<file path="src/rtl/pipe_pkg.sv">
// Shared EX/MEM pipeline types: datapath widths, control bundle and the datapath payload
// carried from EX into MEM.
package pipe_pkg;

    localparam int unsigned DATA_W     = 32;
    localparam int unsigned PC_W       = 32;
    localparam int unsigned REG_ADDR_W = 5;

    typedef struct packed {
        logic branch;
        logic jump;
        logic memRead;
        logic memWrite;
        logic memToReg;
        logic regWrite;
    } ctrl_t;

    localparam ctrl_t CTRL_NOP = '0;

    typedef struct packed {
        logic                  zero;
        logic [DATA_W-1:0]     aluResult;
        logic [DATA_W-1:0]     storeData;
        logic [REG_ADDR_W-1:0] rd;
        logic [PC_W-1:0]       target;
    } exData_t;

    localparam exData_t EXDATA_NOP = '0;

    // A load and a store in the same instruction cannot be issued to memory.
    function automatic logic isLegalCtrl(input ctrl_t c);
        return !(c.memRead && c.memWrite);
    endfunction

endpackage

</file>
<file path="src/rtl/ex_mem_pipe_reg_if.sv">
// EX/MEM stage boundary: hazard controls and EX results in, MEM-stage view and
// fetch redirect out.
interface ex_mem_pipe_reg_if #(
    parameter int unsigned CNT_W = 16
) ();
    import pipe_pkg::*;

    logic                  stall;
    logic                  flush;
    logic                  valid_in;
    logic                  branch_in;
    logic                  jump_in;
    logic                  memRead_in;
    logic                  memWrite_in;
    logic                  memToReg_in;
    logic                  regWrite_in;
    logic                  zero_in;
    logic [DATA_W-1:0]     alu_result_in;
    logic [DATA_W-1:0]     store_data_in;
    logic [REG_ADDR_W-1:0] rd_in;
    logic [PC_W-1:0]       target_in;

    logic                  valid_out;
    logic                  branch_out;
    logic                  jump_out;
    logic                  memRead_out;
    logic                  memWrite_out;
    logic                  memToReg_out;
    logic                  regWrite_out;
    logic                  zero_out;
    logic [DATA_W-1:0]     alu_result_out;
    logic [DATA_W-1:0]     store_data_out;
    logic [REG_ADDR_W-1:0] rd_out;
    logic [PC_W-1:0]       target_out;
    logic                  pc_src_out;
    logic [CNT_W-1:0]      bubble_count;

    modport master (
        output stall, flush, valid_in, branch_in, jump_in, memRead_in, memWrite_in,
               memToReg_in, regWrite_in, zero_in, alu_result_in, store_data_in,
               rd_in, target_in,
        input  valid_out, branch_out, jump_out, memRead_out, memWrite_out,
               memToReg_out, regWrite_out, zero_out, alu_result_out, store_data_out,
               rd_out, target_out, pc_src_out, bubble_count
    );

    modport slave (
        input  stall, flush, valid_in, branch_in, jump_in, memRead_in, memWrite_in,
               memToReg_in, regWrite_in, zero_in, alu_result_in, store_data_in,
               rd_in, target_in,
        output valid_out, branch_out, jump_out, memRead_out, memWrite_out,
               memToReg_out, regWrite_out, zero_out, alu_result_out, store_data_out,
               rd_out, target_out, pc_src_out, bubble_count
    );

endinterface

</file>
<file path="src/rtl/sat_counter.sv">
// Saturating up-counter with hold and synchronous clear; never wraps past all-ones.
module sat_counter #(
    parameter int unsigned CNT_W = 16
) (
    input  logic             clk,
    input  logic             reset,
    input  logic             inc,
    input  logic             hold,
    input  logic             clr,
    output logic [CNT_W-1:0] count
);

    localparam logic [CNT_W-1:0] CNT_MAX = '1;

    always_ff @(posedge clk or posedge reset) begin
        if (reset) begin
            count <= '0;
        end else if (clr) begin
            count <= '0;
        end else if (!hold && inc && (count != CNT_MAX)) begin
            count <= count + CNT_W'(1);
        end
    end

endmodule

</file>
<file path="src/rtl/ex_mem_pipe_reg.sv">
// EX/MEM pipeline register with stall/flush, illegal-ctrl squash, PC-source resolve
// and a saturating bubble counter.
module ex_mem_pipe_reg
    import pipe_pkg::*;
#(
    parameter int unsigned CNT_W = 16
) (
    input logic          clk,
    input logic          reset,
    ex_mem_pipe_reg_if.slave bus
);

    ctrl_t   ctrlIn;
    exData_t dataIn;
    logic    takeReal;

    ctrl_t   ctrlQ,  ctrlD;
    exData_t dataQ,  dataD;
    logic    validQ, validD;

    logic    bubbleInc;
    logic    cntHold;

    assign ctrlIn = '{branch:   bus.branch_in,
                      jump:     bus.jump_in,
                      memRead:  bus.memRead_in,
                      memWrite: bus.memWrite_in,
                      memToReg: bus.memToReg_in,
                      regWrite: bus.regWrite_in};

    assign dataIn = '{zero:      bus.zero_in,
                      aluResult: bus.alu_result_in,
                      storeData: bus.store_data_in,
                      rd:        bus.rd_in,
                      target:    bus.target_in};

    // An invalid or illegal-ctrl instruction enters MEM as a bubble.
    assign takeReal = bus.valid_in && isLegalCtrl(ctrlIn);

    // Next-state select: flush > stall > load.
    always_comb begin
        validD = validQ;
        ctrlD  = ctrlQ;
        dataD  = dataQ;
        if (bus.flush) begin
            validD = 1'b0;
            ctrlD  = CTRL_NOP;
            dataD  = EXDATA_NOP;
        end else if (!bus.stall) begin
            validD = takeReal;
            ctrlD  = takeReal ? ctrlIn : CTRL_NOP;
            dataD  = dataIn;
        end
    end

    always_ff @(posedge clk or posedge reset) begin
        if (reset) begin
            validQ <= 1'b0;
            ctrlQ  <= CTRL_NOP;
            dataQ  <= EXDATA_NOP;
        end else begin
            validQ <= validD;
            ctrlQ  <= ctrlD;
            dataQ  <= dataD;
        end
    end

    assign bubbleInc = bus.flush || (!bus.stall && !takeReal);
    assign cntHold   = bus.stall && !bus.flush;

    sat_counter #(.CNT_W(CNT_W)) u_bubbleCnt (
        .clk   (clk),
        .reset (reset),
        .inc   (bubbleInc),
        .hold  (cntHold),
        .clr   (1'b0),
        .count (bus.bubble_count)
    );

    assign bus.valid_out      = validQ;
    assign bus.branch_out     = ctrlQ.branch;
    assign bus.jump_out       = ctrlQ.jump;
    assign bus.memRead_out    = ctrlQ.memRead;
    assign bus.memWrite_out   = ctrlQ.memWrite;
    assign bus.memToReg_out   = ctrlQ.memToReg;
    assign bus.regWrite_out   = ctrlQ.regWrite;
    assign bus.zero_out       = dataQ.zero;
    assign bus.alu_result_out = dataQ.aluResult;
    assign bus.store_data_out = dataQ.storeData;
    assign bus.rd_out         = dataQ.rd;
    assign bus.target_out     = dataQ.target;

    // Fetch redirect is resolved from the registered stage without a further flop.
    assign bus.pc_src_out = validQ && (ctrlQ.jump || (ctrlQ.branch && dataQ.zero));

endmodule

</file>
<file path="src/flat_wrapper.sv">
// flat-port wrapper written by rule: the top's interface ports become plain ports
module ex_mem_pipe_reg_flat import pipe_pkg::*;
#(
    parameter int unsigned CNT_W = 16
)
  (clk, reset, bus_stall, bus_flush, bus_valid_in, bus_branch_in, bus_jump_in, bus_memRead_in, bus_memWrite_in, bus_memToReg_in, bus_regWrite_in, bus_zero_in, bus_alu_result_in, bus_store_data_in, bus_rd_in, bus_target_in, bus_valid_out, bus_branch_out, bus_jump_out, bus_memRead_out, bus_memWrite_out, bus_memToReg_out, bus_regWrite_out, bus_zero_out, bus_alu_result_out, bus_store_data_out, bus_rd_out, bus_target_out, bus_pc_src_out, bus_bubble_count);
  ex_mem_pipe_reg_if #(.CNT_W(CNT_W)) bus_i ();
  input logic clk;
  input logic reset;
  input wire logic [$bits(bus_i.stall)-1:0] bus_stall;
  input wire logic [$bits(bus_i.flush)-1:0] bus_flush;
  input wire logic [$bits(bus_i.valid_in)-1:0] bus_valid_in;
  input wire logic [$bits(bus_i.branch_in)-1:0] bus_branch_in;
  input wire logic [$bits(bus_i.jump_in)-1:0] bus_jump_in;
  input wire logic [$bits(bus_i.memRead_in)-1:0] bus_memRead_in;
  input wire logic [$bits(bus_i.memWrite_in)-1:0] bus_memWrite_in;
  input wire logic [$bits(bus_i.memToReg_in)-1:0] bus_memToReg_in;
  input wire logic [$bits(bus_i.regWrite_in)-1:0] bus_regWrite_in;
  input wire logic [$bits(bus_i.zero_in)-1:0] bus_zero_in;
  input wire logic [$bits(bus_i.alu_result_in)-1:0] bus_alu_result_in;
  input wire logic [$bits(bus_i.store_data_in)-1:0] bus_store_data_in;
  input wire logic [$bits(bus_i.rd_in)-1:0] bus_rd_in;
  input wire logic [$bits(bus_i.target_in)-1:0] bus_target_in;
  output wire logic [$bits(bus_i.valid_out)-1:0] bus_valid_out;
  output wire logic [$bits(bus_i.branch_out)-1:0] bus_branch_out;
  output wire logic [$bits(bus_i.jump_out)-1:0] bus_jump_out;
  output wire logic [$bits(bus_i.memRead_out)-1:0] bus_memRead_out;
  output wire logic [$bits(bus_i.memWrite_out)-1:0] bus_memWrite_out;
  output wire logic [$bits(bus_i.memToReg_out)-1:0] bus_memToReg_out;
  output wire logic [$bits(bus_i.regWrite_out)-1:0] bus_regWrite_out;
  output wire logic [$bits(bus_i.zero_out)-1:0] bus_zero_out;
  output wire logic [$bits(bus_i.alu_result_out)-1:0] bus_alu_result_out;
  output wire logic [$bits(bus_i.store_data_out)-1:0] bus_store_data_out;
  output wire logic [$bits(bus_i.rd_out)-1:0] bus_rd_out;
  output wire logic [$bits(bus_i.target_out)-1:0] bus_target_out;
  output wire logic [$bits(bus_i.pc_src_out)-1:0] bus_pc_src_out;
  output wire logic [$bits(bus_i.bubble_count)-1:0] bus_bubble_count;
  assign bus_i.stall = bus_stall;
  assign bus_i.flush = bus_flush;
  assign bus_i.valid_in = bus_valid_in;
  assign bus_i.branch_in = bus_branch_in;
  assign bus_i.jump_in = bus_jump_in;
  assign bus_i.memRead_in = bus_memRead_in;
  assign bus_i.memWrite_in = bus_memWrite_in;
  assign bus_i.memToReg_in = bus_memToReg_in;
  assign bus_i.regWrite_in = bus_regWrite_in;
  assign bus_i.zero_in = bus_zero_in;
  assign bus_i.alu_result_in = bus_alu_result_in;
  assign bus_i.store_data_in = bus_store_data_in;
  assign bus_i.rd_in = bus_rd_in;
  assign bus_i.target_in = bus_target_in;
  assign bus_valid_out = bus_i.valid_out;
  assign bus_branch_out = bus_i.branch_out;
  assign bus_jump_out = bus_i.jump_out;
  assign bus_memRead_out = bus_i.memRead_out;
  assign bus_memWrite_out = bus_i.memWrite_out;
  assign bus_memToReg_out = bus_i.memToReg_out;
  assign bus_regWrite_out = bus_i.regWrite_out;
  assign bus_zero_out = bus_i.zero_out;
  assign bus_alu_result_out = bus_i.alu_result_out;
  assign bus_store_data_out = bus_i.store_data_out;
  assign bus_rd_out = bus_i.rd_out;
  assign bus_target_out = bus_i.target_out;
  assign bus_pc_src_out = bus_i.pc_src_out;
  assign bus_bubble_count = bus_i.bubble_count;
  ex_mem_pipe_reg #(.CNT_W(CNT_W)) u_core (.clk(clk), .reset(reset), .bus(bus_i));
endmodule
</file>
<file path="config.mk">
export PLATFORM = ihp-sg13g2
export DESIGN_NAME = ex_mem_pipe_reg_flat
export DESIGN_NICKNAME = d
export VERILOG_FILES = /design/src/rtl/pipe_pkg.sv /design/src/rtl/ex_mem_pipe_reg_if.sv /design/src/rtl/sat_counter.sv /design/src/rtl/ex_mem_pipe_reg.sv /design/src/flat_wrapper.sv
export SDC_FILE = /design/constraint.sdc
export NUM_CORES = 1
export LEC_CHECK = 0
export BUFFER_PORTS_ARGS = -buffer_cell sg13g2_buf_2
export CAP_MARGIN = 25
export CORE_ASPECT_RATIO = 1.25
export CORE_UTILIZATION = 30
export CTS_BUF_LIST = sg13g2_buf_4 sg13g2_buf_8
export DETAILED_ROUTE_END_ITERATION = 8
export PLACE_DENSITY_LB_ADDON = 0.08
export SLEW_MARGIN = 10
export SYNTH_ARGS = -nofsm -noshare
export SYNTH_HDL_FRONTEND = slang
export SYNTH_HIERARCHICAL = 1
export SYNTH_SLANG_ARGS = --single-unit
</file>
<file path="constraint.sdc">
create_clock -name clk -period 7.5 [get_ports clk]
set_input_delay 2.25 -clock clk [delete_from_list [all_inputs] [get_ports clk]]
set_output_delay 2.25 -clock clk [all_outputs]
set_load 0.01 [all_outputs]
</file>
* After elaboration in Yosys (flattened, before gate mapping) *
Index checks and enable logic that the tools add are counted.

cells by class
  add/sub/neg operators = 1
  equality and inequality tests = 2
  mux-type cells = 7
  reduce and logical (&&, ||, !) cells = 15

operators by type and width
  cell                                            number
  two-way mux 102 bit                             2
  two-way mux 6 bit                               3
  adder 16 x 1 -> 16 bit (second input constant)  1
  != test 16 bit (second input constant)          1
  logical AND 1 bit                               8
  zero test 1 bit                                 5
  logical OR 1 bit                                2
  two-way mux 1 bit                               2
  != test 2 x 1 -> 1 bit (second input constant)  1

storage, ports and cells
  register bits after elaboration = 125
  input bits = 113
  output and inout bits = 126
  word-level logic and storage cells = 38

* Longest topological paths before layout *
Gate-level depths: netlist of the first run.

  depth after elaboration = 8
  gate-level depth with buffers = 10
  depth with buffers taken out = 7

* Cells and area by module *
Netlist of the first run, hierarchy kept.

by module, submodules not included
  module           instances  cells an instance  area an instance (um^2)
  ex_mem_pipe_reg  1          481                8498.6
  sat_counter      1          105                1645.7

* Worst setup path before layout of the first run *
OpenSTA, ideal clock, no wires.

  kind = in2reg
  start = input bus_stall
  end = register u_core.u_bubbleCnt.count[9]
  data arrival time = 3.341 ns
  required time = 7.378 ns
  path slack = 4.037 ns
  stages on the path = 10
  path through = buf_4 > buf_2 > a21oi_1 > or2_1 > nand3b_1 > buf_2 > or2_1 > buf_1 > nor4_1 > mux2_1

between the ends
  longest elaborated chain between the ends = 5
  elaborated cells between the ends (all ways) = 7
  those cells by class = 7 x reduce/logical

RTL lines
  what                            RTL line               text
  start, declared                 flat_wrapper.sv:10     input wire logic [$bits(bus_i.stall)-1:0] bus_stall;
  zero test 1 bit                 --
  logical AND 1 bit               ex_mem_pipe_reg.sv:68  assign bubbleInc = bus.flush || (!bus.stall && !takeReal);
  logical OR 1 bit                ex_mem_pipe_reg.sv:68
  net u_core.bubbleInc            ex_mem_pipe_reg.sv:21  logic bubbleInc;
  logical AND 1 bit (2 in a row)  sat_counter.sv:20      end else if (!hold && inc && (count != CNT_MAX)) begin
  end signal, assigned            sat_counter.sv:21      count <= count + CNT_W'(1);
  end, declared                   sat_counter.sv:10      output logic [CNT_W-1:0] count

The timed path passes the listed nets, and every way through them passes these cells.
A chain may end at the register's enable or synchronous reset.

* Final worst setup path of the first run *
  start = input bus_stall
  end = register u_core.dataQ (netlist bit u_core/bus.alu_result_out[2])

between the ends
  longest elaborated chain between the ends = 1

RTL lines
  what                              RTL line               text
  != test 2 x 1 -> 1 bit (no line)  --
  end signal, assigned              ex_mem_pipe_reg.sv:64  dataQ <= dataD;
  end, declared                     ex_mem_pipe_reg.sv:18  exData_t dataQ, dataD;

Every way passes these cells.

==> results of run 1 <==
## worst min-delay path, delay by kind of cell, from the launching register on
family          cells  cell delay (ns)
flops               1             0.17
simple gates        1             0.04
compound gates      1             0.04
## cell families after synthesis
group / count (synthesis) / synth area share
buffers and inverters: 55 / 0.0431
AND/OR/NAND/NOR: 273 / 0.228
other: 1 / 0.000715
flip-flops: 125 / 0.604
multiplexers: 6 / 0.0107
AO/OA/AOI/OAI: 126 / 0.114
## state kept, by name (all words and copies together), names as in the netlist
name and flops:
u_core/u_bubbleCnt/count 16, u_core/bus.memRead_out 1, u_core/bus.branch_out 1, u_core/bus.target_out 32
u_core/bus.memToReg_out 1, u_core/bus.rd_out 5, u_core/bus.store_data_out 32, u_core/bus.alu_result_out 32
u_core/bus.regWrite_out 1, u_core/bus.jump_out 1, u_core/bus.memWrite_out 1, u_core/bus.zero_out 1
u_core/bus.valid_out 1
## worst max-delay path by stage
stage / to / slack (ns)
after floorplan: u_core/bus.alu_result_out[0]$_DFFE_PP0P_ / 3.17
after global placement: u_core/bus.alu_result_out[2]$_DFFE_PP0P_ / 3.76
after detailed placement: u_core/bus.alu_result_out[2]$_DFFE_PP0P_ / 3.68
after CTS: u_core/bus.alu_result_out[2]$_DFFE_PP0P_ / 4.00
after global routing: u_core/bus.alu_result_out[2]$_DFFE_PP0P_ / 3.85
final: u_core/bus.alu_result_out[2]$_DFFE_PP0P_ / 4.02
## final cells by class
class	instances	area [µm²]
sequential	125	6120
tie	2	14.5
multi-input combinational	405	3580
timing repair buffer	311	2690
inverter	15	81.6
fill	2155	19900
clock inverter	3	16.3
clock buffer	49	1160
## metrics by stage
stage	power (mW)	instance area [µm²]
4_1_cts	1.78	13700
3_5_place_dp	1.07	12500
5_1_grt	1.82	13700
6_report	1.76	13700
2_1_floorplan	1.01	10200
3_3_place_gp	1.07	12500
## routing by layer
metal,GRT usage,vias to the layer above,part of all wire
Metal1,-,2674,-
Metal2,0.183,2256,0.55
Metal3,0.117,35,0.44
Metal4,0,0,0.0061
Metal5,0,-,0
## report_power, final
| group | total, mW | switching (mW) | internal (mW) |
|---|---|---|---|
| clock | 0.700 | 0.221 | 0.478 |
| sequential | 0.950 | 0.0113 | 0.938 |
| combinational | 0.115 | 0.0611 | 0.0539 |
| total | 1.76 | 0.293 | 1.47 |
## cells in the mapped netlist (all sizes together)
library cell  number  area share
o21ai              8      0.0072
buf               40       0.035
a221oi             1      0.0014
dfrbpq           125        0.60
or4                2      0.0029
nand3              6      0.0054
nor2              11      0.0082
nand3b             1      0.0013
nor3              12       0.013
nor2b             12       0.011
mux2               6       0.011
nor4               3      0.0032
or2                3      0.0027
a21o               1      0.0013
a21oi            116        0.10
nand2b           102       0.091
nand4              4      0.0043
tielo              1     0.00072
nand2            115       0.082
inv               15      0.0080
and4               2      0.0029
==> flow_summary.json, run 1 <==
{
  "status": "finished, violations left",
  "violations": "max-fanout violations",
  "tap_cells": 0,
  "drt-initial-drc-count": 195,
  "metal2Wirelength_um": 14700,
  "fin_crit_ns": 3.48,
  "vias": 4965,
  "grt_pass1_wl_um": 39900,
  "tightest_slew_ns": 0.326,
  "cp_slowest_cell": "buf_1",
  "drv_fanout": 1,
  "dieWidth_um": 199,
  "path_clk_slew_ns": 0.02,
  "path_buf_inv": 8,
  "clk_latency_ns": 0.31,
  "portBuffers": 238,
  "first_pass_iters": 4,
  "drive_gt1_frac": 0.321,
  "setup_slack_ns": 4.02,
  "grt_max_degree": 17,
  "hold_viol_final": 0,
  "cts_buffers": 49,
  "drv_cap": 0,
  "ff2ff_setup_slack_ns": 6.18,
  "fin_cells": 910,
  "wl_per_cell_um": 29.2,
  "power.density_mw_per_mm2": 129,
  "start_util": 0.303,
  "cts_sinks": 125,
  "via_per_inst": 5.46,
  "start_kind": "primary input",
  "cts_tree": "built",
  "die_h_um": 241,
  "synth_seq_cells": 125,
  "p_leak_nw": 1310,
  "cts_resized": 0,
  "fmax_ghz": 0.287,
  "post-cts-setup-buffer-count": 0,
  "hold-path-cell-count": 2,
  "syn_inst": 586,
  "yosys_warnings": 5,
  "r2r-start": "u_core/u_bubbleCnt/count[7]$_DFFE_PP0P_",
  "dp_hpwl_um": 21700,
  "critPathTopFamily": "buffers and inverters",
  "cpMostUsedCell": "buf_1",
  "critical_path_class": "primary input to register",
  "area_growth_pct": 34.6,
  "fin_tns_setup_ns": 0,
  "ant_nets": 0,
  "max_stage_delay_ns": 0.19,
  "holdCritStartpoint": "u_core/bus.memRead_out$_DFFE_PP0P_",
  "grt_setup_unrepaired": "false",
  "r2r-end": "u_core/u_bubbleCnt/count[5]$_DFFE_PP0P_",
  "crit_fanout": 8,
  "slew_viol_final": 0,
  "synth_area_mm2": 0.0101,
  "rows": 54,
  "peakVddDrop_v": 0.00169,
  "layout_common_cells": "buf_2 (238), dfrbpq_1 (125), a21oi_1 (116), nand2_1 (115), nand2b_1 (102)",
  "routed_wl_um": 26600,
  "cp.depth": 10,
  "wl_metal3_um": 11800,
  "crit_chain": "buf_2 > buf_1 > buf_1 > buf_1 > buf_1 > buf_1 > buf_1 > buf_1 > nand2b_1 > a21oi_1",
  "grt_overflow": 0,
  "drc": 0,
  "hold-worst-slack_ns": 0.290,
  "core-area_mm2": 0.0335,
  "nNetsFinal": 1022,
  "mostFrequentLayoutCell": "buf_2",
  "grt_pass1_vias": 5482,
  "period_share": 0.465,
  "io_pins": 239,
  "placed_cells": 858,
  "fin_util": 0.408,
  "hp-class": "register to register",
  "end_kind": "register",
  "pre_cts_ws_ns": 3.68,
  "clockRootBuffer": "buf_8",
  "cp.required_ns": 7.67,
  "worstPathArrival_ns": 3.66,
  "final.setup_skew_ns": 0.0122,
  "dieArea_mm2": 0.0480,
  "grt_antenna_before_repair": 0,
  "critPathLaunch": "bus_stall",
  "min_to": "u_core/bus.memRead_out$_DFFE_PP0P_",
  "postSynthAreaPerCell_um2": 17.3,
  "wl_metal4_um": 161,
  "setup_viol": 0,
  "max-slew-margin-rel": 0.870,
  "cts_max_level": 5,
  "seq_area_frac_synth": 0.604,
  "rr_worst_depth": 5,
  "hold_buffers": 0,
  "n_antenna_cell": 0,
  "clock_path_buffers": 3,
  "globalplace.congestion": 0.537,
  "grt_util_all_layers": 0.0734,
  "synthDistinctLibCells": 27
}
Power figures use the tool's default switching activity.
==> run 2, diff against run 1 <==
clock period = 3.51 ns   (was 7.5 ns; I/O delays follow)
==> run 2 against run 1 <==
The run still ends with max-fanout violations unresolved. First-iteration DRC count is 13% higher. Utilization is 0.060 points lower. Clock skew is 0.0078 ns lower. Cell area fell by 0.15%. Count of clock-buffer cells in the layout unchanged. Non-clock buffer count down 3. Via count up 0.68%. Sequential power is 110% higher. Final cell count shrank 0.33%. Critical endpoint unchanged. Highest routed layer unchanged.
==> flow_summary.json, run 2 (synthesis gave the netlist of run 1 again) <==
{
  "status": "finished, violations left",
  "violations": "max-fanout violations",
  "drv_cap": 0,
  "cts_sinks": 125,
  "end_kind": "register",
  "fin_crit_ns": 2.36,
  "rows": 54,
  "portBuffers": 238,
  "period_share": 0.671,
  "path_clk_slew_ns": 0.02,
  "wl_per_cell_um": 29.0,
  "max-slew-margin-rel": 0.873,
  "p_leak_nw": 1310,
  "drc": 0,
  "mostFrequentLayoutCell": "buf_2",
  "cp.required_ns": 3.69,
  "final.setup_skew_ns": 0.00444,
  "grt_pass1_vias": 5438,
  "core-area_mm2": 0.0335,
  "dieArea_mm2": 0.0480,
  "fin_tns_setup_ns": 0,
  "ant_nets": 0,
  "cts_buffers": 49,
  "n_antenna_cell": 0,
  "grt_max_degree": 17,
  "dieWidth_um": 199,
  "grt_overflow": 0,
  "post-cts-setup-buffer-count": 0,
  "hold_buffers": 0,
  "layout_common_cells": "buf_2 (239), dfrbpq_1 (125), a21oi_1 (116), nand2_1 (115), nand2b_1 (102)",
  "via_per_inst": 5.51,
  "worstPathArrival_ns": 2.53,
  "start_util": 0.303,
  "tightest_slew_ns": 0.317,
  "power.density_mw_per_mm2": 277,
  "clockRootBuffer": "buf_8",
  "cts_resized": 0,
  "drt-initial-drc-count": 221,
  "cts_tree": "built",
  "tap_cells": 0,
  "dp_hpwl_um": 21300,
  "fmax_ghz": 0.424,
  "start_kind": "primary input",
  "io_pins": 239,
  "grt_setup_unrepaired": "false",
  "hold-worst-slack_ns": 0.291,
  "ff2ff_setup_slack_ns": 2.21,
  "grt_antenna_before_repair": 0,
  "critical_path_class": "primary input to register",
  "clk_latency_ns": 0.30,
  "grt_util_all_layers": 0.0726,
  "setup_viol": 0,
  "routed_wl_um": 26300,
  "globalplace.congestion": 0.532,
  "peakVddDrop_v": 0.00205,
  "hp-class": "register to register",
  "vias": 4999,
  "hold_viol_final": 0,
  "area_growth_pct": 34.4,
  "nNetsFinal": 1019,
  "slew_viol_final": 0,
  "cts_max_level": 5,
  "drive_gt1_frac": 0.323,
  "die_h_um": 241,
  "first_pass_iters": 4,
  "drv_fanout": 1,
  "clock_path_buffers": 3,
  "crit_fanout": 8,
  "grt_pass1_wl_um": 39400
}
run 2: cell count changes in the layout (fill, tap and decap cells not counted):
cell | previous run | this run
buf_2 | 238 | 239
buf_1 | 73 | 69
run 2: cell type report:
| cell class | instances | area (µm²) |
|---|---|---|
| multi-input cells | 405 | 3580 |
| inverters | 15 | 81.6 |
| clock buffers | 49 | 1160 |
| fillers | 2131 | 19900 |
| repair buffers | 308 | 2670 |
| clock inverters | 3 | 16.3 |
| flip-flops and latches | 125 | 6120 |
| tie cells | 2 | 14.5 |
run 2: report_power, final:
| group | switching, mW | internal (mW) |
|---|---|---|
| Clock | 0.478 | 1.02 |
| Combinational | 0.129 | 0.115 |
| Sequential | 0.0242 | 2.01 |
run 2: per-layer routing:
| metal | GRT usage | wire length [µm] | vias up |
|---|---|---|---|
| Metal1 | - | - | 2658 |
| Metal2 | 0.181 | 14400 | 2301 |
| Metal3 | 0.115 | 11700 | 40 |
| Metal4 | 0 | 258 | 0 |
| Metal5 | 0 | 0 | - |
run 2: path summary, 6_finish.rpt:
| path | from | to | depth (start not counted) |
|---|---|---|---|
| max | bus_stall | u_core/bus.alu_result_out[2]$_DFFE_PP0P_ | 10 |
| min | u_core/bus.rd_out[3]$_DFFE_PP0P_ | u_core/bus.rd_out[3]$_DFFE_PP0P_ | 2 |
| max reg2reg | u_core/u_bubbleCnt/count[7]$_DFFE_PP0P_ | u_core/u_bubbleCnt/count[5]$_DFFE_PP0P_ | 5 |
| min reg2reg | u_core/bus.rd_out[3]$_DFFE_PP0P_ | u_core/bus.rd_out[3]$_DFFE_PP0P_ | 2 |
| max in group asynchronous | reset | u_core/bus.target_out[16]$_DFFE_PP0P_ | 5 |
| min in group asynchronous | reset | u_core/u_bubbleCnt/count[8]$_DFFE_PP0P_ | 2 |
run 2: critical path, stage by stage:
cell      delay (ns)
buf_2           0.10
buf_1           0.15
buf_1           0.19
buf_1           0.17
buf_1           0.18
buf_1           0.18
buf_1           0.17
buf_1           0.17
nand2b_1        0.11
a21oi_1         0.06
run 2: stage by stage:
stage                     instances  power (mW)  utilization  area [µm²]  setup slack (ns)
final                           907        3.77        0.407       13600              1.15
after global routing            907        3.90        0.407       13600             0.989
after CTS                       907        3.80        0.407       13600              1.16
after detailed placement        855        2.29        0.372       12500             0.836
after global placement          855        2.29        0.372       12500             0.956
after floorplan                 587        2.16            -       10200             0.377
==> run 3, diff against run 2 <==
clock period = 1.9 ns   (was 3.51 ns; I/O delays follow)
==> run 3 against run 2 <==
Critical path depth shrank 1. Clock power rose by 85%. Register-to-register slack got worse by 1.7 ns. Clock skew grew 0.00095 ns. Via count rose by 0.78%. Flip-flop and latch count is the same. The flow still finishes with violations (max-fanout violations). First-iteration DRC count fell by 14%. Highest routed layer unchanged. Count of clock-buffer cells in the layout unchanged.
==> flow_summary.json, run 3 (synthesis gave the netlist of run 1 again) <==
{
  "status": "finished, violations left",
  "violations": "max-fanout violations",
  "drv_fanout": 1,
  "tap_cells": 0,
  "grt_max_degree": 17,
  "ant_nets": 0,
  "crit_chain": "buf_2 > nand2_1 > a21oi_1 > or2_1 > nand3b_1 > buf_1 > nor3_2 > nand3_1 > mux2_1",
  "end_kind": "register",
  "drt-initial-drc-count": 190,
  "wl_metal3_um": 11800,
  "portBuffers": 238,
  "grt_pass1_vias": 5590,
  "die_h_um": 241,
  "start_util": 0.303,
  "routed_wl_um": 26500,
  "dp_hpwl_um": 21300,
  "hold_buffers": 0,
  "tightest_slew_ns": 0.306,
  "cts_buffers": 49,
  "first_pass_iters": 4,
  "wl_per_cell_um": 28.9,
  "path_clk_slew_ns": 0.02,
  "io_pins": 239,
  "hp-class": "register to register",
  "vias": 5038,
  "worstPathArrival_ns": 1.67,
  "power.density_mw_per_mm2": 509,
  "cp.required_ns": 2.08,
  "drive_gt1_frac": 0.324,
  "dieWidth_um": 199,
  "layout_common_cells": "buf_2 (243), dfrbpq_1 (125), a21oi_1 (116), nand2_1 (115), nand2b_1 (102)",
  "wl_metal4_um": 128,
  "postLayoutCellArea_mm2": 0.0137,
  "pwr-share-comb": 0.066,
  "p_total_mw": 6.99,
  "grt_antenna_before_repair": 0,
  "final.setup_skew_ns": 0.00538,
  "path_buf_inv": 2,
  "power_switching_mw": 1.18,
  "cts_max_level": 5,
  "seq_power_share": 0.536,
  "n_antenna_cell": 0,
  "core-area_mm2": 0.0335,
  "grt_pass1_wl_um": 39700,
  "critical_path_class": "primary input to register",
  "clk_latency_ns": 0.30,
  "fin_cells": 919,
  "fmax_ghz": 0.670,
  "max_stage_delay_ns": 0.22,
  "switching_share": 0.169,
  "internal_power_mw": 5.81,
  "cp_slowest_cell": "nor3_2",
  "grt_overflow": 0,
  "num-fill-cells": 2150,
  "fin_crit_ns": 1.49,
  "p_clk_frac": 0.398,
  "drc": 0,
  "hold_viol_final": 0,
  "area_growth_pct": 35.4,
  "fin_tns_setup_ns": 0,
  "dpl-instance-area_mm2": 0.0126,
  "clockRootBuffer": "buf_8",
  "grt_util_all_layers": 0.0729,
  "setup_viol": 0,
  "placed_cells": 867,
  "dieArea_mm2": 0.0480,
  "grt_setup_unrepaired": "false",
  "cts_resized": 0,
  "start_kind": "primary input",
  "mostFrequentLayoutCell": "buf_2",
  "metal2Wirelength_um": 14600,
  "p_leak_nw": 1310,
  "multi_input_area_mm2": 0.00358,
  "post-cts-setup-buffer-count": 0,
  "drv_cap": 0,
  "clock_path_buffers": 3,
  "critPathTopFamily": "simple AND/OR/NAND/NOR gates",
  "via_per_inst": 5.48,
  "crit_fanout": 7,
  "slew_viol_final": 0,
  "seqCellArea_mm2": 0.00612,
  "cts_tree": "built",
  "period_share": 0.785,
  "globalplace.congestion": 0.544,
  "max-slew-margin-rel": 0.878,
  "fin_util": 0.410,
  "ff2ff_setup_slack_ns": 0.56,
  "nNetsFinal": 1031,
  "peakVddDrop_v": 0.00459,
  "cts_sinks": 125,
  "rows": 54
}
-- run 3: changes by cell type in the layout (fill, tap and decap cells not counted) --
| cell | previous run | this run |
|---|---|---|
| inv_2 | 0 | 1 |
| buf_1 | 69 | 77 |
| inv_1 | 18 | 17 |
| buf_2 | 239 | 243 |
-- run 3: layout make-up --
type,count,share of cell area
multi-input combinational,405,0.260
inverter,15,0.00608
clock inverter,3,0.00119
clock buffer,49,0.0842
timing repair buffer,320,0.201
sequential,125,0.446
tie,2,0.00106
-- run 3: metal layers --
layer   global-route usage  part of all wire
Metal5                   0                 0
Metal2               0.179              0.55
Metal3               0.118              0.45
Metal4                   0            0.0048
-- run 3: tightest hold or removal path: stages (launching register included) --
cell and delay [ns]:
dfrbpq_1 0.18, nand2_1 0.04, o21ai_1 0.04
-- run 3: final timing paths --
| check | from | end | cells past startpoint |
|---|---|---|---|
| min in group asynchronous | reset | u_core/u_bubbleCnt/count[7]$_DFFE_PP0P_ | 2 |
| hold reg to reg | u_core/bus.memRead_out$_DFFE_PP0P_ | u_core/bus.memRead_out$_DFFE_PP0P_ | 2 |
| setup / recovery | bus_memWrite_in | u_core/u_bubbleCnt/count[14]$_DFFE_PP0P_ | 9 |
| max in group asynchronous | reset | u_core/bus.target_out[9]$_DFFE_PP0P_ | 4 |
| hold / removal | u_core/bus.memRead_out$_DFFE_PP0P_ | u_core/bus.memRead_out$_DFFE_PP0P_ | 2 |
| setup reg to reg | u_core/u_bubbleCnt/count[7]$_DFFE_PP0P_ | u_core/u_bubbleCnt/count[9]$_DFFE_PP0P_ | 5 |
-- run 3: power groups by stage --
stage / Sequential, mW / Clock [mW] / Combinational [mW]
6_report: 3.75 / 2.78 / 0.459
5_1_grt: 3.76 / 2.97 / 0.509
4_1_cts: 3.75 / 2.83 / 0.465
3_5_place_dp: 3.78 / 0 / 0.463
3_3_place_gp: 3.77 / 0 / 0.460
2_1_floorplan: 3.79 / 0 / 0.193
-- run 3: through the flow --
stage,setup slack (ns),hold slack (ns)
3_5_place_dp,0.114,0.277
4_1_cts,0.436,0.284
5_1_grt,0.299,0.301
6_report,0.408,0.284
3_3_place_gp,0.148,0.274
2_1_floorplan,0.117,0.288
